$ cat config.mk
export PLATFORM = asap7
export DESIGN_NAME = rotate_cmd_sequencer
export DESIGN_NICKNAME = d
export VERILOG_FILES = /design/src/rtl/rotseq_pkg.sv /design/src/rtl/rotation_right_shifter.sv /design/src/rtl/rotate_cmd_sequencer.sv
export SDC_FILE = /design/constraint.sdc
export NUM_CORES = 1
export LEC_CHECK = 0
export BUFFER_PORTS_ARGS = -buffer_cell BUFx2_ASAP7_75t_R
export CAP_MARGIN = 5
export CORE_UTILIZATION = 40
export CORNER = TC
export DETAILED_ROUTE_END_ITERATION = 6
export PLACE_DENSITY_LB_ADDON = 0.1
export SYNTH_ARGS = -nofsm -noshare
export SYNTH_HDL_FRONTEND = slang
export SYNTH_HIERARCHICAL = 1
export SYNTH_MINIMUM_KEEP_SIZE = 0
export SYNTH_SLANG_ARGS = --single-unit
$ cat constraint.sdc
# times in ps, capacitances in fF
create_clock -name i_clk -period 240 [get_ports i_clk]
set_input_delay 48 -clock i_clk [delete_from_list [all_inputs] [get_ports i_clk]]
set_output_delay 48 -clock i_clk [all_outputs]
set_load 3 [all_outputs]
$ cat src/rtl/rotseq_pkg.sv
// Shared types and constants for the rotate command sequencer.
// Holds the FSM state encoding and the fixed rotator widths.
package rotseq_pkg;

    localparam int ROT_W  = 3;
    localparam int DATA_W = 8;

    typedef enum logic [1:0] {
        ST_IDLE,
        ST_RUN,
        ST_DONE
    } state_t;

endpackage

$ cat src/rtl/rotation_right_shifter.sv
// Combinational 8-bit right rotator built from fixed 1/2/4-bit stages.
module rotation_right_shifter
    import rotseq_pkg::*;
(
    input  logic [DATA_W-1:0] i_num,
    input  logic [ROT_W-1:0]  i_num_bit_rotation,
    output logic [DATA_W-1:0] o_result
);

    logic [DATA_W-1:0] s1;
    logic [DATA_W-1:0] s2;

    assign s1 = i_num_bit_rotation[0] ?
                {i_num[0], i_num[7:1]} : i_num;
    assign s2 = i_num_bit_rotation[1] ?
                {s1[1:0], s1[7:2]} : s1;
    assign o_result = i_num_bit_rotation[2] ?
                      {s2[3:0], s2[7:4]} : s2;

endmodule

$ cat src/rtl/rotate_cmd_sequencer.sv
// Repeated-rotation command front-end for the 8-bit rotator.
// Define ROTSEQ_LEFT_EN to add i_dir (left rotation support).
module rotate_cmd_sequencer
    import rotseq_pkg::*;
#(
    parameter int N     = DATA_W,
    parameter int W_REP = 4
) (
    input  logic             i_clk,
    input  logic             i_reset,
    input  logic             i_valid,
    output logic             o_ready,
    input  logic [N-1:0]     i_num,
    input  logic [ROT_W-1:0] i_num_bit_rotation,
    input  logic [W_REP-1:0] i_repeat,
`ifdef ROTSEQ_LEFT_EN
    input  logic             i_dir,
`endif
    output logic             o_valid,
    input  logic             i_ready,
    output logic [N-1:0]     o_result,
    output logic             o_busy
);

    state_t           state_q;
    state_t           state_d;
    logic [N-1:0]     data_q;
    logic [ROT_W-1:0] amt_q;
    logic [W_REP-1:0] cnt_q;
    logic [ROT_W-1:0] eff_amt;
    logic [N-1:0]     rot_data;
    logic             accept;

    assign accept = i_valid && (state_q == ST_IDLE);

`ifdef ROTSEQ_LEFT_EN
    logic dir_q;

    // A left rotation by a is a right rotation by (8-a) mod 8.
    assign eff_amt = dir_q ? (ROT_W'(0) - amt_q) : amt_q;

    always_ff @(posedge i_clk) begin
        if (i_reset) begin
            dir_q <= 1'b0;
        end else if (accept) begin
            dir_q <= i_dir;
        end
    end
`else
    assign eff_amt = amt_q;
`endif

    rotation_right_shifter u_rot (
        .i_num              (data_q),
        .i_num_bit_rotation (eff_amt),
        .o_result           (rot_data)
    );

    always_ff @(posedge i_clk) begin
        if (i_reset) begin
            state_q <= ST_IDLE;
            data_q  <= '0;
            amt_q   <= '0;
            cnt_q   <= '0;
        end else begin
            state_q <= state_d;
            if (accept) begin
                data_q <= i_num;
                amt_q  <= i_num_bit_rotation;
                cnt_q  <= i_repeat;
            end else if (state_q == ST_RUN) begin
                data_q <= rot_data;
                cnt_q  <= cnt_q - 1'b1;
            end
        end
    end

    always_comb begin
        state_d = state_q;
        o_ready = 1'b0;
        o_valid = 1'b0;
        o_busy  = 1'b0;
        unique case (state_q)
            ST_IDLE: begin
                o_ready = 1'b1;
                if (i_valid) begin
                    state_d = (i_repeat != '0) ? ST_RUN : ST_DONE;
                end
            end
            ST_RUN: begin
                o_busy = 1'b1;
                if (cnt_q == W_REP'(1)) begin
                    state_d = ST_DONE;
                end
            end
            ST_DONE: begin
                o_busy  = 1'b1;
                o_valid = 1'b1;
                if (i_ready) begin
                    state_d = ST_IDLE;
                end
            end
            default: state_d = ST_IDLE;
        endcase
    end

    // Held unchanged through DONE, so the result is stable under backpressure.
    assign o_result = data_q;

endmodule
==> Yosys cells after proc, flatten, opt, wreduce, memory -nomap -nowiden <==
Index checks and enable logic that the tools add are counted.
{ "totals": {"in_bits": 19, "wordCells": 32, "output_inout_bits": 11, "reg_bits": 17} }
{ "op_classes": {"n_reduce_logical": 6, "n_eq_ne": 6, "addsub": 1, "muxes": 15} }
{ "op_table": {"columns": ["operator", "n"], "rows": [
  ["8-bit 2-to-1 mux", 5],
  ["2-bit 2-to-1 mux", 4],
  ["4-bit 2-to-1 mux", 2],
  ["2-bit one-hot mux with 3 select lines", 1],
  ["4-bit by 1-bit equality test with 1-bit output (second input constant)", 1],
  ["2-bit != test (second input constant)", 2],
  ["4-bit nonzero test", 1],
  ["4-bit by 1-bit subtractor with 4-bit output (second input constant)", 1],
  ["1-bit 2-to-1 mux", 3],
  ["3-bit AND reduction", 1],
  ["2-bit by 1-bit equality test with 1-bit output (second input constant)", 1],
  ["2-bit equality test (second input constant)", 1],
  ["2-bit zero test", 1],
  ["2-bit by 1-bit != test with 1-bit output (second input constant)", 1],
  ["2-bit nonzero test", 1],
  ["2-bit OR reduction", 1],
  ["1-bit logical AND", 1]
]} }

==> Logic depth before layout (Yosys ltp) <==
Gate-level depths: netlist of run 1.
{ "logic_depth": {"word_depth": 5, "depth_mapped": 9, "ltp_nobuf": 7} }

==> By module <==
Netlist of run 1, hierarchy kept.
{ "modules_own_cells": {"columns": ["module", "n_inst", "area_each_um2", "seq_area_each_um2", "cells_each"], "rows": [
  ["rotate_cmd_sequencer", 1, 12.728, 4.957, 104],
  ["rotation_right_shifter", 1, 5.424, 0.000, 52]
]} }

==> Worst setup path before layout of run 1 <==
Ideal clock, no wire load.
{ "synth_path": {"path_kind": "register to register", "start": "register amt_q[1]", "end": "register data_q[6], in the netlist o_result[6]", "path_stages_with_launch": 9, "setup_ps": 17.9, "slack_ps": 6.0, "synth_period_minus_slack_ps": 234.0, "arrival_ps": 216.1, "required_time_ps": 222.1, "n_path_buf": 2, "cell_sequence": "DFFHQNx1 > INVx1 > BUFx6f > BUFx12f > OA21x2 > AO22x1 > AOI221x1 > AO32x1 > OA21x2"} }
{ "synth_via": {"elab_chain_len": 4} }
{ "synth_lines": {"columns": ["item", "line_no", "text"], "rows": [
  ["start, declared", "rotate_cmd_sequencer.sv:28", "logic [ROT_W-1:0] amt_q;"],
  ["start signal, assigned", "rotate_cmd_sequencer.sv:69", "amt_q <= i_num_bit_rotation;"],
  ["8-bit 2-to-1 mux", "rotation_right_shifter.sv:15", "assign s2 = i_num_bit_rotation[1] ?"],
  ["8-bit 2-to-1 mux", "rotation_right_shifter.sv:17", "assign o_result = i_num_bit_rotation[2] ?"],
  ["named net rot_data[6]", "rotate_cmd_sequencer.sv:31", "logic [N-1:0] rot_data;"],
  ["8-bit 2-to-1 mux", "rotate_cmd_sequencer.sv:71", "end else if (state_q == ST_RUN) begin"],
  ["8-bit 2-to-1 mux", "rotate_cmd_sequencer.sv:67", "if (accept) begin"],
  ["end signal, assigned", "rotate_cmd_sequencer.sv:68", "data_q <= i_num;"],
  ["end signal, assigned", "rotate_cmd_sequencer.sv:72", "data_q <= rot_data;"],
  ["end, declared", "rotate_cmd_sequencer.sv:27", "logic [N-1:0] data_q;"]
]} }
The timed path passes the listed nets, and every way through them passes these cells. The select of a mux whose other input is x is not followed.
A chain may end at the register's enable or synchronous reset.

==> Worst setup path in the final report of run 1 <==
{ "layout_path": {"start": "register state_q[1]", "end": "output o_busy"} }
{ "layout_via": {"elab_chain_len": 3, "elab_cells_between_ends": 4, "cone_classes": "2 x eq/ne; 1 x mux; 1 x reduce/logical"} }
{ "layout_lines": {"columns": ["item", "line_no", "text"], "rows": [
  ["start, declared", "rotate_cmd_sequencer.sv:25", "state_t state_q;"],
  ["start signal, assigned", "rotate_cmd_sequencer.sv:66", "state_q <= state_d;"],
  ["2-bit by 1-bit equality test with 1-bit output or 2-bit equality test (tied branches)", "rotate_cmd_sequencer.sv:83", "unique case (state_q)"],
  ["2-bit OR reduction (no source line) *", null, null],
  ["1-bit 2-to-1 mux *", "rotate_cmd_sequencer.sv:83", null],
  ["end, declared", "rotate_cmd_sequencer.sv:22", "output logic o_busy"]
]} }
Every way passes the cells marked *; elsewhere a longest branch is shown, timed or not.

==> report_table.html, run 1 <==
<table>
<tr><th>Metric</th><th>Value</th></tr>
<tr><th colspan="2">Critical path</th></tr>
<tr><td>Critical Path Start Type</td><td>flip-flop</td></tr>
<tr><td>Setup slack, reg-to-reg</td><td>-0.5 ps</td></tr>
<tr><td>Top fanout value on the critical path</td><td>3</td></tr>
<tr><td>Critical Path End Type</td><td>output pin</td></tr>
<tr><td>End of the worst register-to-register path</td><td>cnt_q[3]</td></tr>
<tr><td>Worst Path Class, Setup</td><td>reg -&gt; out</td></tr>
<tr><td>Reg2reg path depth</td><td>7</td></tr>
<tr><td>Data required, critical path</td><td>between 150 and 200 ps</td></tr>
<tr><td>Arr. time, crit path</td><td>a little over 200 ps</td></tr>
<tr><td>Worst reg2reg path startpoint</td><td>state_q[1]</td></tr>
<tr><th colspan="2">Layout</th></tr>
<tr><td>Final Util</td><td>a little over half</td></tr>
<tr><td>Layout cell share with drive strength beyond 1</td><td>between 40% and 50%</td></tr>
<tr><td>Synthesis-to-finish area growth</td><td>26.0%</td></tr>
<tr><td>Antenna diode count</td><td>0</td></tr>
<tr><td>Final std cells w/o fill</td><td>242</td></tr>
<tr><td>Layout Nets</td><td>214</td></tr>
<tr><th colspan="2">STA</th></tr>
<tr><td>Worst setup margin</td><td>-10.4 ps</td></tr>
<tr><td>Final Slew Violations</td><td>0</td></tr>
<tr><td>Period minus WS final</td><td>~250 ps</td></tr>
<tr><td>Portion of the clock cycle consumed by the worst path in the final layout</td><td>104%</td></tr>
<tr><td>Normalized max-slew margin</td><td>66.3%</td></tr>
<tr><td>Final Hold Viols</td><td>0</td></tr>
<tr><td>Maximum clock skew at final layout</td><td>between 4 and 5 ps</td></tr>
<tr><td>Total setup violations reported at the end of the flow</td><td>2</td></tr>
<tr><td>Worst slew pin tran</td><td>108 ps</td></tr>
<tr><td>Highest achievable clock rate</td><td>roughly 4 GHz</td></tr>
<tr><td>Setup Total Neg Slack</td><td>-10.9 ps</td></tr>
<tr><td>Unrepaired setup endpoints after global routing</td><td>yes</td></tr>
<tr><th colspan="2">CTS</th></tr>
<tr><td>Register clock-pin slew on the reported worst setup and hold paths</td><td>33 ps</td></tr>
<tr><td>Clock tree root driver cell</td><td>BUFx2_ASAP7_75t_R</td></tr>
<tr><td>TritonCTS clock tree</td><td>done</td></tr>
<tr><td>Worst skew pair latency</td><td>approximately 46 ps</td></tr>
<tr><td>Hold_buf cts</td><td>0</td></tr>
<tr><td>Number of clock buffers inserted by TritonCTS</td><td>3</td></tr>
<tr><td>Max Buffers Root-to-Sink</td><td>2</td></tr>
<tr><td>Maximum level of the CTS H-tree</td><td>1</td></tr>
<tr><td>Sinks on Clock Net</td><td>17</td></tr>
<tr><th colspan="2">Place</th></tr>
<tr><td>Placed wire-length estimate after detailed placement</td><td>about 310 um</td></tr>
<tr><td>Number of instances in the placed design</td><td>about 230</td></tr>
<tr><td>Setup WS pre-CTS</td><td>approximately 8.5 ps</td></tr>
<tr><td>Final Wtd Congestion</td><td>0.501</td></tr>
<tr><td>Port Buffer Count</td><td>29</td></tr>
<tr><th colspan="2">Logic synthesis</th></tr>
<tr><td>Number of storage elements in the synthesis netlist</td><td>17</td></tr>
<tr><td>Yosys warning total</td><td>33</td></tr>
<tr><td>Synth top area share</td><td>between 20% and 30%</td></tr>
<tr><td>Cell count after synthesis</td><td>roughly 160</td></tr>
<tr><td>Synth cell types</td><td>21</td></tr>
<tr><td>Primary FF master, synth</td><td>DFFHQNx1_ASAP7_75t_R</td></tr>
<tr><td>Syn Std Cell Area</td><td>about 18 um2</td></tr>
<tr><td>Largest area contributor in the synthesized netlist</td><td>DFFHQNx1_ASAP7_75t_R</td></tr>
<tr><td>Sequential element share of the synthesized area</td><td>27.3%</td></tr>
<tr><td>Net Count, Synth</td><td>175</td></tr>
<tr><td>Synthesized area divided by synthesized cell count</td><td>approximately 0.12 um2</td></tr>
<tr><td>Top cells by area in the synthesized netlist</td><td>DFFHQNx1_ASAP7_75t_R 27%, OA21x2_ASAP7_75t_R 14%, AO22x1_ASAP7_75t_R 9.4%</td></tr>
<tr><td>Fraction of synthesis flops using an asynchronous set or reset pin</td><td>0%</td></tr>
<tr><th colspan="2">Drt</th></tr>
<tr><td>Total via count in the routed design</td><td>around 1600</td></tr>
<tr><td>Routed M3 length</td><td>between 150 and 200 um</td></tr>
<tr><td>Wire length on M2</td><td>between 150 and 200 um</td></tr>
<tr><td>Remaining DRCs</td><td>0</td></tr>
<tr><td>Total detailed-routing wirelength</td><td>approximately 410 um</td></tr>
<tr><td>Post-DRT Antenna Nets</td><td>0</td></tr>
<tr><td>Iteration-0 DRC count of the detailed router</td><td>31</td></tr>
<tr><td>Number of search-and-repair iterations in the first detailed-routing pass</td><td>2</td></tr>
<tr><td>Via-per-instance ratio</td><td>~6.6</td></tr>
<tr><td>M4 Wirelength</td><td>roughly 37 um</td></tr>
<tr><td>Wire length per cell</td><td>between 1.5 and 2 um</td></tr>
<tr><th colspan="2">Global routing</th></tr>
<tr><td>Overall routing resource usage</td><td>6.56%</td></tr>
<tr><td>Layer with the highest usage after global routing</td><td>M2</td></tr>
<tr><td>Routing usage on M4</td><td>2.36%</td></tr>
<tr><td>Number of global-route vias before repair</td><td>1430</td></tr>
<tr><td>M3 track demand over resource</td><td>approximately an eighth</td></tr>
<tr><td>Grt ovf</td><td>0</td></tr>
<tr><td>Pin count of the biggest net entering global routing</td><td>18</td></tr>
<tr><td>M2 usage</td><td>between 10% and 20%</td></tr>
<tr><td>First-pass GRT wire length</td><td>approximately 650 um</td></tr>
<tr><th colspan="2">Min path</th></tr>
<tr><td>Hold path startpoint</td><td>i_reset</td></tr>
<tr><td>Count of cells along the worst hold path</td><td>2</td></tr>
<tr><td>Hold Path Sink</td><td>state_q[0]</td></tr>
<tr><td>HP Class</td><td>in -&gt; reg</td></tr>
<tr><th colspan="2">Run</th></tr>
<tr><td>Max-cap violation count</td><td>0</td></tr>
<tr><th colspan="2">Floorplanning</th></tr>
<tr><td>Die area</td><td>between 70 and 80 um2</td></tr>
<tr><td>Height of the die</td><td>8.74 um</td></tr>
<tr><td>Effective utilization at floorplan</td><td>a little over two fifths</td></tr>
<tr><td>Placeable core region</td><td>roughly 43 um2</td></tr>
<tr><td>Die X-Extent</td><td>~8.7 um</td></tr>
<tr><td>Cell Rows</td><td>24</td></tr>
<tr><td>Top-level I/O count</td><td>30</td></tr>
<tr><th colspan="2">Power and ir drop</th></tr>
<tr><td>PnR Total Power</td><td>0.342 mW</td></tr>
<tr><td>Power density cells</td><td>14900 mW/mm2</td></tr>
<tr><td>Leakage component of the power</td><td>19.3 nW</td></tr>
<tr><td>Maximum VDD drop</td><td>approximately 2.5 mV</td></tr>
<tr><th colspan="2">Status</th></tr>
<tr><td>Failing checks</td><td>negative setup slack</td></tr>
<tr><td>Run status</td><td>finished, violations left</td></tr>
</table>
cell type report:
class,count,area (um2)
clock buffers,4,0.292
flip-flops and latches,17,4.96
multi-input cells,107,11.7
fillers,266,20.5
inverters,25,1.12
repair buffers,41,3.40
well taps,48,1.40
layout by cell type, fill, tap and decap left out:
master | synthesis | routed
AO21x2_ASAP7_75t_R | 0 | 1
OA21x2_ASAP7_75t_R | 25 | 25
OR4x1_ASAP7_75t_R | 1 | 1
INVx2_ASAP7_75t_R | 0 | 2
DFFHQNx1_ASAP7_75t_R | 17 | 17
AO21x1_ASAP7_75t_R | 6 | 5
AND2x4_ASAP7_75t_R | 0 | 3
BUFx3_ASAP7_75t_R | 0 | 10
AOI21x1_ASAP7_75t_R | 3 | 3
INVx1_ASAP7_75t_R | 25 | 23
BUFx4f_ASAP7_75t_R | 0 | 1
BUFx2_ASAP7_75t_R | 2 | 31
AO22x1_ASAP7_75t_R | 13 | 13
NOR2x1_ASAP7_75t_R | 14 | 7
NAND2x1_ASAP7_75t_R | 11 | 11
NOR2x2_ASAP7_75t_R | 0 | 7
OR2x2_ASAP7_75t_R | 4 | 4
AND2x2_ASAP7_75t_R | 6 | 3
AO32x1_ASAP7_75t_R | 7 | 7
AOI221x1_ASAP7_75t_R | 3 | 3
AND3x1_ASAP7_75t_R | 6 | 6
OA211x2_ASAP7_75t_R | 4 | 4
AND5x1_ASAP7_75t_R | 1 | 1
OR3x1_ASAP7_75t_R | 2 | 2
BUFx6f_ASAP7_75t_R | 4 | 3
AND4x1_ASAP7_75t_R | 1 | 1
cell families after synthesis:
group,count (synthesis),share of synthesized area [%]
compound gates,61,38.7
simple gates,46,22.5
buf+inv,32,11.5
flops,17,27.3
synth_stat cells, types with 2 or more instances:
cell and n:
INVx1_ASAP7_75t_R 25, OA21x2_ASAP7_75t_R 25, DFFHQNx1_ASAP7_75t_R 17, NOR2x1_ASAP7_75t_R 14
AO22x1_ASAP7_75t_R 13, NAND2x1_ASAP7_75t_R 11, AO32x1_ASAP7_75t_R 7, AND2x2_ASAP7_75t_R 6
AND3x1_ASAP7_75t_R 6, AO21x1_ASAP7_75t_R 6, BUFx6f_ASAP7_75t_R 4, OA211x2_ASAP7_75t_R 4
OR2x2_ASAP7_75t_R 4, AOI21x1_ASAP7_75t_R 3, AOI221x1_ASAP7_75t_R 3, BUFx2_ASAP7_75t_R 2
OR3x1_ASAP7_75t_R 2
worst max path at each step:
stage	from	endpoint	slack [ps]	cells past startpoint
final	state_q[1]	o_busy	-10	4
after global routing	state_q[1]	o_busy	-16	4
after CTS	state_q[1]	o_busy	-8	4
after detailed placement	amt_q[1]	o_result[2]	9	8
after global placement	amt_q[1]	o_result[2]	9	8
after floorplan	amt_q[1]	o_result[6]	6	8
registers in the layout (all words and copies together) (netlist names):
signal    flops
cnt_q         4
o_result      8
state_q       2
amt_q         3
worst max-delay path: stages, from the launching register on:
cell and delay (ps):
DFFHQNx1_ASAP7_75t_R 66, INVx1_ASAP7_75t_R 19, AND2x2_ASAP7_75t_R 27, OR2x2_ASAP7_75t_R 25
BUFx6f_ASAP7_75t_R 18
stage by stage:
stage | area, um2 | hold slack, ps
6_report | 22.9 | 9.35
4_1_cts | 22.0 | 9.01
3_3_place_gp | 21.3 | 63.4
5_1_grt | 22.9 | 7.93
2_1_floorplan | 18.2 | 45.2
3_5_place_dp | 21.3 | 63.9
timing repair:
item | CTS | global route
setup buffers | 4 | 2
gates resized for setup | 4 | 15
hold endpoints to repair | 0 | 0
endpoints found under the setup margin | 3 | 10
pin swaps | 0 | 2
gates cloned | 0 | 0
layer usage:
layer  up-vias  part of all wire [%]
M1         624                     -
M4          19                   9.0
M6           0                     0
M2         858                    40
M3          92                    47
M5           0                   4.4
M7           -                     0
power breakdown:
group / internal (mW) / switching (mW)
clock network: 0.0170 / 0.0275
registers: 0.104 / 0.0117
logic: 0.0904 / 0.0915
No activity file was read; power rests on OpenSTA's default activity.
==> run 2, diff against run 1 <==
Settings changed: CORE_UTILIZATION 40 to 45.
Clock period 240 ps to 229 ps, I/O delays scaled along.
==> run 2 against run 1 <==
Net effect:
- the flow still finishes with violations (negative setup slack)
- wire length rose by 3.7%
- first-iteration DRC count fell by 77%
- count of clock-buffer cells in the layout did not move
- sequential cell count unchanged
- critical endpoint unchanged
- largest cell class unchanged
- highest routed layer unchanged
==> report_table.html, run 2 (synthesized netlist as in run 1, its figures left out) <==
<table>
<tr><th>Metric</th><th>Value</th></tr>
<tr><th colspan="2">Global routing</th></tr>
<tr><td>Overall routing resource usage</td><td>7.73% (+1.2 points)</td></tr>
<tr><td>First-pass GRT wire length</td><td>681 um (+5.1%)</td></tr>
<tr><td>Number of global-route vias before repair</td><td>1541 (+7.8%)</td></tr>
<tr><td>Grt ovf</td><td>0 (unchanged)</td></tr>
<tr><td>Pin count of the biggest net entering global routing</td><td>17 (-1)</td></tr>
<tr><th colspan="2">Place</th></tr>
<tr><td>Setup WS pre-CTS</td><td>-3.28 ps (-11.8 ps)</td></tr>
<tr><td>Final Wtd Congestion</td><td>0.495 (-1.1%)</td></tr>
<tr><td>Port Buffer Count</td><td>29 (unchanged)</td></tr>
<tr><td>Cell Area, Placed</td><td>22.1 um2 (+4.2%)</td></tr>
<tr><td>Placed wire-length estimate after detailed placement</td><td>314 um (+0.83%)</td></tr>
<tr><th colspan="2">STA</th></tr>
<tr><td>Total setup violations reported at the end of the flow</td><td>5 (+3)</td></tr>
<tr><td>Min Hold Slack</td><td>3.67 ps (-5.68 ps)</td></tr>
<tr><td>Final Slew Violations</td><td>0 (unchanged)</td></tr>
<tr><td>Unrepaired setup endpoints after global routing</td><td>yes</td></tr>
<tr><td>Maximum clock skew at final layout</td><td>5.60 ps (+1.01 ps)</td></tr>
<tr><td>Normalized max-slew margin</td><td>64.0% (-2.3 points)</td></tr>
<tr><td>Setup Total Neg Slack</td><td>-46.5 ps (-35.6 ps)</td></tr>
<tr><td>Portion of the clock cycle consumed by the worst path in the final layout</td><td>110%</td></tr>
<tr><td>Highest achievable clock rate</td><td>3.98 GHz</td></tr>
<tr><td>Worst setup margin</td><td>-22.1 ps (-11.7 ps)</td></tr>
<tr><td>Period minus WS final</td><td>~250 ps</td></tr>
<tr><td>Worst slew pin tran</td><td>115 ps (+7.31 ps)</td></tr>
<tr><td>Final Hold Viols</td><td>0 (unchanged)</td></tr>
<tr><th colspan="2">Layout</th></tr>
<tr><td>Final Util</td><td>61.9% (+9.2 points)</td></tr>
<tr><td>Synthesis-to-finish area growth</td><td>33.9%</td></tr>
<tr><td>Largest register FFs</td><td>8 (unchanged)</td></tr>
<tr><td>Reg area</td><td>4.96 um2 (unchanged)</td></tr>
<tr><td>Combined area of the multi-input logic cells</td><td>11.6 um2 (-0.50%)</td></tr>
<tr><td>Layout Nets</td><td>227 (+6.1%)</td></tr>
<tr><td>Final design instance area without fill</td><td>24.3 um2 (+6.2%)</td></tr>
<tr><td>Layout cell share with drive strength beyond 1</td><td>57.5% (+9.0 points)</td></tr>
<tr><td>Most frequent standard cell in the layout excluding fill and tap cells</td><td>BUFx2_ASAP7_75t_R</td></tr>
<tr><td>Filler Cell Count</td><td>249 (-6.4%)</td></tr>
<tr><td>Antenna diode count</td><td>0 (unchanged)</td></tr>
<tr><td>Commonest cells after routing, fill and taps aside</td><td>30 x BUFx2_ASAP7_75t_R, 25 x OA21x2_ASAP7_75t_R, 20 x BUFx3_ASAP7_75t_R, 19 x INVx1_ASAP7_75t_R, 17 x DFFHQNx1_ASAP7_75t_R</td></tr>
<tr><th colspan="2">Critical path</th></tr>
<tr><td>Setup slack, reg-to-reg</td><td>-3 ps (-3 ps)</td></tr>
<tr><td>Worst Path Class, Setup</td><td>reg -&gt; out</td></tr>
<tr><td>Worst stage delay on the critical path</td><td>61 ps (-5 ps)</td></tr>
<tr><td>Data required, critical path</td><td>183 ps (-9 ps)</td></tr>
<tr><td>Arr. time, crit path</td><td>205 ps (+3 ps)</td></tr>
<tr><td>Top fanout value on the critical path</td><td>4 (+1)</td></tr>
<tr><td>Critical-path cell list</td><td>BUFx3, INVx3, AND2x4, OR2x2, BUFx6f</td></tr>
<tr><td>Critical Path End Type</td><td>output pin</td></tr>
<tr><td>Cell with the largest stage delay on the worst path</td><td>DFFHQNx1_ASAP7_75t_R</td></tr>
<tr><td>Critical Path Start Type</td><td>flip-flop</td></tr>
<tr><th colspan="2">CTS</th></tr>
<tr><td>Register clock-pin slew on the reported worst setup and hold paths</td><td>36 ps (+4 ps)</td></tr>
<tr><td>Clock tree root driver cell</td><td>BUFx2_ASAP7_75t_R</td></tr>
<tr><td>Hold_buf cts</td><td>0 (unchanged)</td></tr>
<tr><td>Sinks on Clock Net</td><td>17 (unchanged)</td></tr>
<tr><td>Worst skew pair latency</td><td>47 ps (+2 ps)</td></tr>
<tr><td>Number of clock buffers inserted by TritonCTS</td><td>3 (unchanged)</td></tr>
<tr><td>Max Buffers Root-to-Sink</td><td>2 (unchanged)</td></tr>
<tr><td>Maximum level of the CTS H-tree</td><td>1 (unchanged)</td></tr>
<tr><td>TritonCTS clock tree</td><td>done</td></tr>
<tr><th colspan="2">Status</th></tr>
<tr><td>Failing checks</td><td>negative setup slack</td></tr>
<tr><td>Run status</td><td>finished, violations left</td></tr>
<tr><th colspan="2">Drt</th></tr>
<tr><td>Post-DRT Antenna Nets</td><td>0 (unchanged)</td></tr>
<tr><td>Number of search-and-repair iterations in the first detailed-routing pass</td><td>3 (+1)</td></tr>
<tr><td>Via-per-instance ratio</td><td>6.36 (-3.3%)</td></tr>
<tr><td>Remaining DRCs</td><td>0 (unchanged)</td></tr>
<tr><td>Total via count in the routed design</td><td>1610 (+1.1%)</td></tr>
<tr><td>Wire length per cell</td><td>1.68 um (-0.85%)</td></tr>
<tr><td>Total detailed-routing wirelength</td><td>425 um (+3.7%)</td></tr>
<tr><td>Iteration-0 DRC count of the detailed router</td><td>7 (-77%)</td></tr>
<tr><th colspan="2">Floorplanning</th></tr>
<tr><td>Top-level I/O count</td><td>30 (unchanged)</td></tr>
<tr><td>Cell Rows</td><td>23 (-4.2%)</td></tr>
<tr><td>Height of the die</td><td>8.35 um (-4.4%)</td></tr>
<tr><td>Die X-Extent</td><td>8.35 um (-4.4%)</td></tr>
<tr><td>Placeable core region</td><td>39.2 um2 (-9.6%)</td></tr>
<tr><td>Die area</td><td>69.7 um2 (-8.6%)</td></tr>
<tr><td>Effective utilization at floorplan</td><td>46.3% (+4.4 points)</td></tr>
<tr><th colspan="2">Power and ir drop</th></tr>
<tr><td>Leakage component of the power</td><td>22.6 nW (+17%)</td></tr>
<tr><td>Clock group share of total power</td><td>15.9% (+2.9 points)</td></tr>
<tr><td>Part of the power in combinational logic</td><td>54.1% (+0.9 points)</td></tr>
<tr><td>Internal cell power</td><td>0.254 mW (+20%)</td></tr>
<tr><td>Switching power share of the total</td><td>36.1% (-2.1 points)</td></tr>
<tr><td>Maximum VDD drop</td><td>4.18 mV (+70%)</td></tr>
<tr><td>Fraction of power consumed by sequential logic</td><td>30.0% (-3.7 points)</td></tr>
<tr><td>Power density cells</td><td>16300 mW/mm2 (+9.4%)</td></tr>
<tr><td>P_sw</td><td>0.143 mW (+9.7%)</td></tr>
<tr><th colspan="2">Min path</th></tr>
<tr><td>HP Class</td><td>in -&gt; reg</td></tr>
<tr><th colspan="2">Run</th></tr>
<tr><td>Max-cap violation count</td><td>0 (unchanged)</td></tr>
</table>
[run 2: changes by cell type in the layout (fill, tap and decap cells not counted), moves of 4 or more]
cell,before,now
INVx1_ASAP7_75t_R,23,19
AO22x2_ASAP7_75t_R,0,13
BUFx3_ASAP7_75t_R,10,20
BUFx6f_ASAP7_75t_R,3,7
NOR2x1_ASAP7_75t_R,7,12
AO22x1_ASAP7_75t_R,13,0
NOR2x2_ASAP7_75t_R,7,2
[run 2: repair_timing]
| action | 4_1_cts | 5_1_grt |
|---|---|---|
| cloned | 2 | 0 |
| setup buffers | 2 | 7 |
| endpoints found under the setup margin | 5 | 11 |
| pin swaps | 3 | 14 |
| gates resized for setup | 13 | 16 |
[run 2: layer usage]
metal,track usage (%),vias up,routed length (um)
M7,0,-,0
M6,0,0,0
M5,2.48,0,15
M4,2.90,21,44
M3,15.0,97,205
M2,17.3,842,160
M1,-,650,-
[run 2: power by group through the flow]
stage | clock network [mW] | logic, mW | registers (mW)
2_1_floorplan | 0 | 0.148 | 0.120
3_3_place_gp | 0 | 0.183 | 0.123
3_5_place_dp | 0 | 0.184 | 0.123
4_1_cts | 0.0629 | 0.194 | 0.119
5_1_grt | 0.0649 | 0.224 | 0.120
6_report | 0.0630 | 0.215 | 0.119
[run 2: critical path, delay by kind of cell (launching register included)]
kind                   cells  cell delay (ps)
and+or+nand+nor            2               43
buffers and inverters      3               53
DFF                        1               61
[run 2: layout make-up]
cell class                 count  share of cell area (%)
multi-input combinational    107                    47.9
timing repair buffer          54                    19.5
clock buffer                   4                    1.74
inverter                      25                    4.92
sequential                    17                    20.4
tap                           46                    5.52
[run 2: through the flow]
| stage | instances | total power [mW] |
|---|---|---|
| finish | 253 | 0.397 |
| global route | 253 | 0.409 |
| CTS | 246 | 0.375 |
| detailed placement | 239 | 0.307 |
| global placement | 239 | 0.306 |
| floorplan | 156 | 0.269 |
[run 2: final timing paths]
kind | startpoint | endpoint | cells after the start
worst max-delay path | state_q[1] | o_busy | 5
worst min-delay path | i_reset | state_q[0] | 2
worst max register to register | amt_q[1] | o_result[2] | 8
worst min register to register | o_result[5] | o_result[5] | 2
==> run 3, diff against run 2 <==
Settings changed: ABC_AREA set to 1.
==> run 3 against run 2 <==
Net effect:
- the run still ends with negative setup slack unresolved
- sequential power barely moved
- critical path depth shrank 2
- worst setup slack improved by 9.2 ps
- fmax up 3.8%
- first-iteration DRC count decreased by 57%
- utilization fell by 7.1 points
- sequential share of layout area down 2.2 points
- synthesized area up 27%
- non-clock buffer count is 10 lower
- wire length is 1.9% higher
- global-route usage down 1.2 points
- critical path type unchanged
- critical endpoint is now o_ready
==> report_table.html, run 3 <==
<table>
<tr><th>Metric</th><th>Value</th></tr>
<tr><th colspan="2">Status</th></tr>
<tr><td>Run status</td><td>finished, violations left</td></tr>
<tr><td>Failing checks</td><td>negative setup slack</td></tr>
<tr><th colspan="2">Critical path</th></tr>
<tr><td>Family of cells with the greatest summed delay on the critical path</td><td>flip-flops</td></tr>
<tr><td>Data required, critical path</td><td>183 ps (about the same)</td></tr>
<tr><td>End of the worst register-to-register path</td><td>o_result[6]</td></tr>
<tr><td>Top fanout value on the critical path</td><td>3 (-1)</td></tr>
<tr><td>Critical Path Start Type</td><td>flip-flop</td></tr>
<tr><td>Reg2reg path depth</td><td>9 (+1)</td></tr>
<tr><td>Worst reg2reg path startpoint</td><td>amt_q[0]</td></tr>
<tr><td>Worst stage delay on the critical path</td><td>77 ps (+16 ps)</td></tr>
<tr><td>Worst Path Class, Setup</td><td>reg -&gt; out</td></tr>
<tr><td>Cell with the largest stage delay on the worst path</td><td>DFFHQNx2_ASAP7_75t_R</td></tr>
<tr><td>Count of buffering cells on the critical path with inverters included</td><td>2 (-1)</td></tr>
<tr><td>Critical Path End Type</td><td>output pin</td></tr>
<tr><td>Arr. time, crit path</td><td>196 ps (-9 ps)</td></tr>
<tr><td>Critical-path cell list</td><td>BUFx3, AND2x2, BUFx2</td></tr>
<tr><td>Setup slack, reg-to-reg</td><td>6 ps (+10 ps)</td></tr>
<tr><th colspan="2">Floorplanning</th></tr>
<tr><td>Height of the die</td><td>9.16 um (+9.7%)</td></tr>
<tr><td>Die X-Extent</td><td>9.16 um (+9.7%)</td></tr>
<tr><td>Cell Rows</td><td>26 (+13%)</td></tr>
<tr><td>Placeable core region</td><td>50.0 um2 (+28%)</td></tr>
<tr><td>Top-level I/O count</td><td>30 (unchanged)</td></tr>
<tr><td>Effective utilization at floorplan</td><td>46.2% (-0.11 points)</td></tr>
<tr><td>Die area</td><td>84.0 um2 (+20%)</td></tr>
<tr><th colspan="2">Layout</th></tr>
<tr><td>Final std cells w/o fill</td><td>273 (+7.9%)</td></tr>
<tr><td>Synthesis-to-finish area growth</td><td>18.8%</td></tr>
<tr><td>Antenna diode count</td><td>0 (unchanged)</td></tr>
<tr><td>Final design instance area without fill</td><td>27.4 um2 (+13%)</td></tr>
<tr><td>Most frequent standard cell in the layout excluding fill and tap cells</td><td>BUFx2_ASAP7_75t_R</td></tr>
<tr><td>Largest register FFs</td><td>8 (unchanged)</td></tr>
<tr><td>Layout Nets</td><td>241 (+6.2%)</td></tr>
<tr><td>Commonest cells after routing, fill and taps aside</td><td>33 x BUFx2_ASAP7_75t_R, 30 x AOI21x1_ASAP7_75t_R, 23 x NAND2x1_ASAP7_75t_R, 22 x OAI21x1_ASAP7_75t_R, 17 x INVx1_ASAP7_75t_R</td></tr>
<tr><td>Layout cell share with drive strength beyond 1</td><td>37.6% (-20 points)</td></tr>
<tr><td>Final Util</td><td>54.8% (-7.1 points)</td></tr>
<tr><th colspan="2">Logic synthesis</th></tr>
<tr><td>Post-synthesis share of cell area spent on full adders, half adders and majority gates</td><td>0% (unchanged)</td></tr>
<tr><td>Yosys warning total</td><td>33 (unchanged)</td></tr>
<tr><td>Top cells by area in the synthesized netlist</td><td>DFFHQNx1_ASAP7_75t_R 21%, AOI21x1_ASAP7_75t_R 15%, OAI21x1_ASAP7_75t_R 11%</td></tr>
<tr><td>Cell count after synthesis</td><td>182 (+17%)</td></tr>
<tr><td>Synthesized area divided by synthesized cell count</td><td>0.127 um2 (+9.1%)</td></tr>
<tr><td>Largest area contributor in the synthesized netlist</td><td>DFFHQNx1_ASAP7_75t_R</td></tr>
<tr><td>Sequential element share of the synthesized area</td><td>21.5% (-5.8 points)</td></tr>
<tr><td>Most frequent cell after synthesis</td><td>AOI21x1_ASAP7_75t_R</td></tr>
<tr><td>Syn Std Cell Area</td><td>23.1 um2 (+27%)</td></tr>
<tr><td>Synth cell types</td><td>30 (+43%)</td></tr>
<tr><td>Fraction of synthesis flops using an asynchronous set or reset pin</td><td>0% (unchanged)</td></tr>
<tr><td>Most common library cells after synthesis</td><td>30 x AOI21x1_ASAP7_75t_R, 23 x NAND2x1_ASAP7_75t_R, 22 x OAI21x1_ASAP7_75t_R, 19 x INVx1_ASAP7_75t_R, 17 x DFFHQNx1_ASAP7_75t_R</td></tr>
<tr><td>Xor/xnor cell area share of the yosys netlist</td><td>0.694% (+0.69 points)</td></tr>
<tr><td>Net Count, Synth</td><td>201 (+15%)</td></tr>
<tr><td>Simple logic cell fraction of the synthesized area</td><td>31.1% (+8.6 points)</td></tr>
<tr><td>Combinational family with the most area after synthesis</td><td>compound AO/OA/AOI/OAI gates</td></tr>
<tr><td>Primary FF master, synth</td><td>DFFHQNx1_ASAP7_75t_R</td></tr>
<tr><td>Compound-cell area share of the yosys netlist</td><td>34.1% (-4.6 points)</td></tr>
<tr><td>Synth top area share</td><td>21.5% (-5.8 points)</td></tr>
<tr><td>Number of storage elements in the synthesis netlist</td><td>17 (unchanged)</td></tr>
<tr><th colspan="2">Global routing</th></tr>
<tr><td>Number of global-route vias before repair</td><td>1599 (+3.8%)</td></tr>
<tr><td>Grt ovf</td><td>0 (unchanged)</td></tr>
<tr><td>Pin count of the biggest net entering global routing</td><td>11 (-6)</td></tr>
<tr><td>First-pass GRT wire length</td><td>718 um (+5.4%)</td></tr>
<tr><td>Overall routing resource usage</td><td>6.56% (-1.2 points)</td></tr>
<tr><th colspan="2">STA</th></tr>
<tr><td>Portion of the clock cycle consumed by the worst path in the final layout</td><td>106% (-4.0 points)</td></tr>
<tr><td>Worst slew pin tran</td><td>53.5 ps (-61.6 ps)</td></tr>
<tr><td>Total setup violations reported at the end of the flow</td><td>2 (-3)</td></tr>
<tr><td>Period minus WS final</td><td>242 ps (-9.20 ps)</td></tr>
<tr><td>Final Hold Viols</td><td>0 (unchanged)</td></tr>
<tr><td>Highest achievable clock rate</td><td>4.13 GHz (+3.8%)</td></tr>
<tr><td>Maximum clock skew at final layout</td><td>3.63 ps (-1.97 ps)</td></tr>
<tr><td>Worst setup margin</td><td>-12.9 ps (+9.20 ps)</td></tr>
<tr><td>Final Slew Violations</td><td>0 (unchanged)</td></tr>
<tr><td>Setup Total Neg Slack</td><td>-25.1 ps (+21.4 ps)</td></tr>
<tr><td>Unrepaired setup endpoints after global routing</td><td>yes</td></tr>
<tr><td>Normalized max-slew margin</td><td>83.3% (+19 points)</td></tr>
<tr><th colspan="2">CTS</th></tr>
<tr><td>Max Buffers Root-to-Sink</td><td>2 (unchanged)</td></tr>
<tr><td>Clock tree root driver cell</td><td>BUFx2_ASAP7_75t_R</td></tr>
<tr><td>Maximum level of the CTS H-tree</td><td>1 (unchanged)</td></tr>
<tr><td>Hold_buf cts</td><td>0 (unchanged)</td></tr>
<tr><td>Sinks on Clock Net</td><td>17 (unchanged)</td></tr>
<tr><td>Number of clock buffers inserted by TritonCTS</td><td>3 (unchanged)</td></tr>
<tr><td>Worst skew pair latency</td><td>45 ps (-2 ps)</td></tr>
<tr><td>Register clock-pin slew on the reported worst setup and hold paths</td><td>30 ps (-6 ps)</td></tr>
<tr><td>TritonCTS clock tree</td><td>done</td></tr>
<tr><th colspan="2">Place</th></tr>
<tr><td>Number of instances in the placed design</td><td>263 (+10%)</td></tr>
<tr><td>Port Buffer Count</td><td>29 (unchanged)</td></tr>
<tr><td>Cell Area, Placed</td><td>26.4 um2 (+19%)</td></tr>
<tr><td>Placed wire-length estimate after detailed placement</td><td>362 um (+15%)</td></tr>
<tr><td>Final Wtd Congestion</td><td>0.551 (+11%)</td></tr>
<tr><th colspan="2">Drt</th></tr>
<tr><td>Post-DRT Antenna Nets</td><td>0 (unchanged)</td></tr>
<tr><td>Number of search-and-repair iterations in the first detailed-routing pass</td><td>2 (-1)</td></tr>
<tr><td>Iteration-0 DRC count of the detailed router</td><td>3 (-4)</td></tr>
<tr><td>Wire length per cell</td><td>1.59 um (-5.6%)</td></tr>
<tr><td>Total detailed-routing wirelength</td><td>433 um (+1.9%)</td></tr>
<tr><td>Via-per-instance ratio</td><td>5.95 (-6.6%)</td></tr>
<tr><td>Total via count in the routed design</td><td>1623 (+0.81%)</td></tr>
<tr><td>Remaining DRCs</td><td>0 (unchanged)</td></tr>
<tr><th colspan="2">Min path</th></tr>
<tr><td>HP Class</td><td>in -&gt; reg</td></tr>
<tr><td>Count of cells along the worst hold path</td><td>3 (+1)</td></tr>
<tr><td>Hold Path Sink</td><td>o_result[5]</td></tr>
<tr><td>Hold path startpoint</td><td>i_num[5]</td></tr>
<tr><th colspan="2">Run</th></tr>
<tr><td>Max-cap violation count</td><td>0 (unchanged)</td></tr>
<tr><th colspan="2">Power and ir drop</th></tr>
<tr><td>PnR Total Power</td><td>0.367 mW (-7.7%)</td></tr>
<tr><td>Leakage component of the power</td><td>23.3 nW (+3.1%)</td></tr>
<tr><td>Power density cells</td><td>13400 mW/mm2 (-18%)</td></tr>
<tr><td>Maximum VDD drop</td><td>2.44 mV (-42%)</td></tr>
</table>
## run 3: changes by cell type after synthesis, sizes merged, moves of 13 or more
cell   change
AO22      -13
AOI21     +27
OAI21     +22
OA21      -25
NAND2     +28
## run 3: logic make-up after synthesis
kind of cell	Yosys count
AO/OA/AOI/OAI	65
XOR/XNOR	1
buffers and inverters	35
flip-flops	17
AND/OR/NAND/NOR	64
## run 3: cell type report
cell class / instances / area, um2
timing repair buffer: 44 / 3.66
sequential: 17 / 4.99
clock buffer: 4 / 0.292
tap: 52 / 1.52
fill: 288 / 22.6
inverter: 26 / 1.78
multi-input combinational: 130 / 15.2
## run 3: how the worst max path moves through the flow
| stage | from | endpoint | slack, ps | depth (start not counted) |
|---|---|---|---|---|
| 2_1_floorplan | state_q[1] | o_busy | 13 | 4 |
| 3_3_place_gp | amt_q[0] | o_result[5] | 7 | 9 |
| 3_5_place_dp | amt_q[0] | o_result[6] | 4 | 9 |
| 4_1_cts | state_q[0] | o_busy | -13 | 4 |
| 5_1_grt | state_q[0] | o_busy | -16 | 4 |
| 6_report | state_q[1] | o_ready | -13 | 3 |
## run 3: worst register-to-register path: cells and delay by family, from the launching register on
kind | cells | stage delay [ps]
and+or+nand+nor | 2 | 30
DFF | 1 | 62
AOI/OAI and AO/OA | 4 | 63
buffers and inverters | 3 | 54
## run 3: routing by layer
layer | global-route usage [%] | wire [um]
M7 | 0 | 0
M6 | 0 | 0
M5 | 1.60 | 10
M4 | 2.01 | 22
M3 | 13.2 | 215
M2 | 14.7 | 184
## run 3: where the power goes
group          total (mW)  switching (mW)  internal, mW
Sequential          0.118          0.0112         0.107
Clock              0.0454          0.0276        0.0178
Combinational       0.203           0.126        0.0770
## run 3: per-stage QoR
stage	worst slack [ps]	hold WS, ps
2_1_floorplan	13.1	52.1
4_1_cts	-12.7	17.3
3_5_place_dp	4.17	58.6
6_report	-12.9	18.4
5_1_grt	-16.4	16.1
3_3_place_gp	6.58	58.5
## run 3: what timing repair did
action | in CTS | in global routing
setup buffers | 4 | 1
pin swaps | 0 | 4
gates cloned | 0 | 1
resized for setup | 6 | 1
setup endpoints to repair | 3 | 9
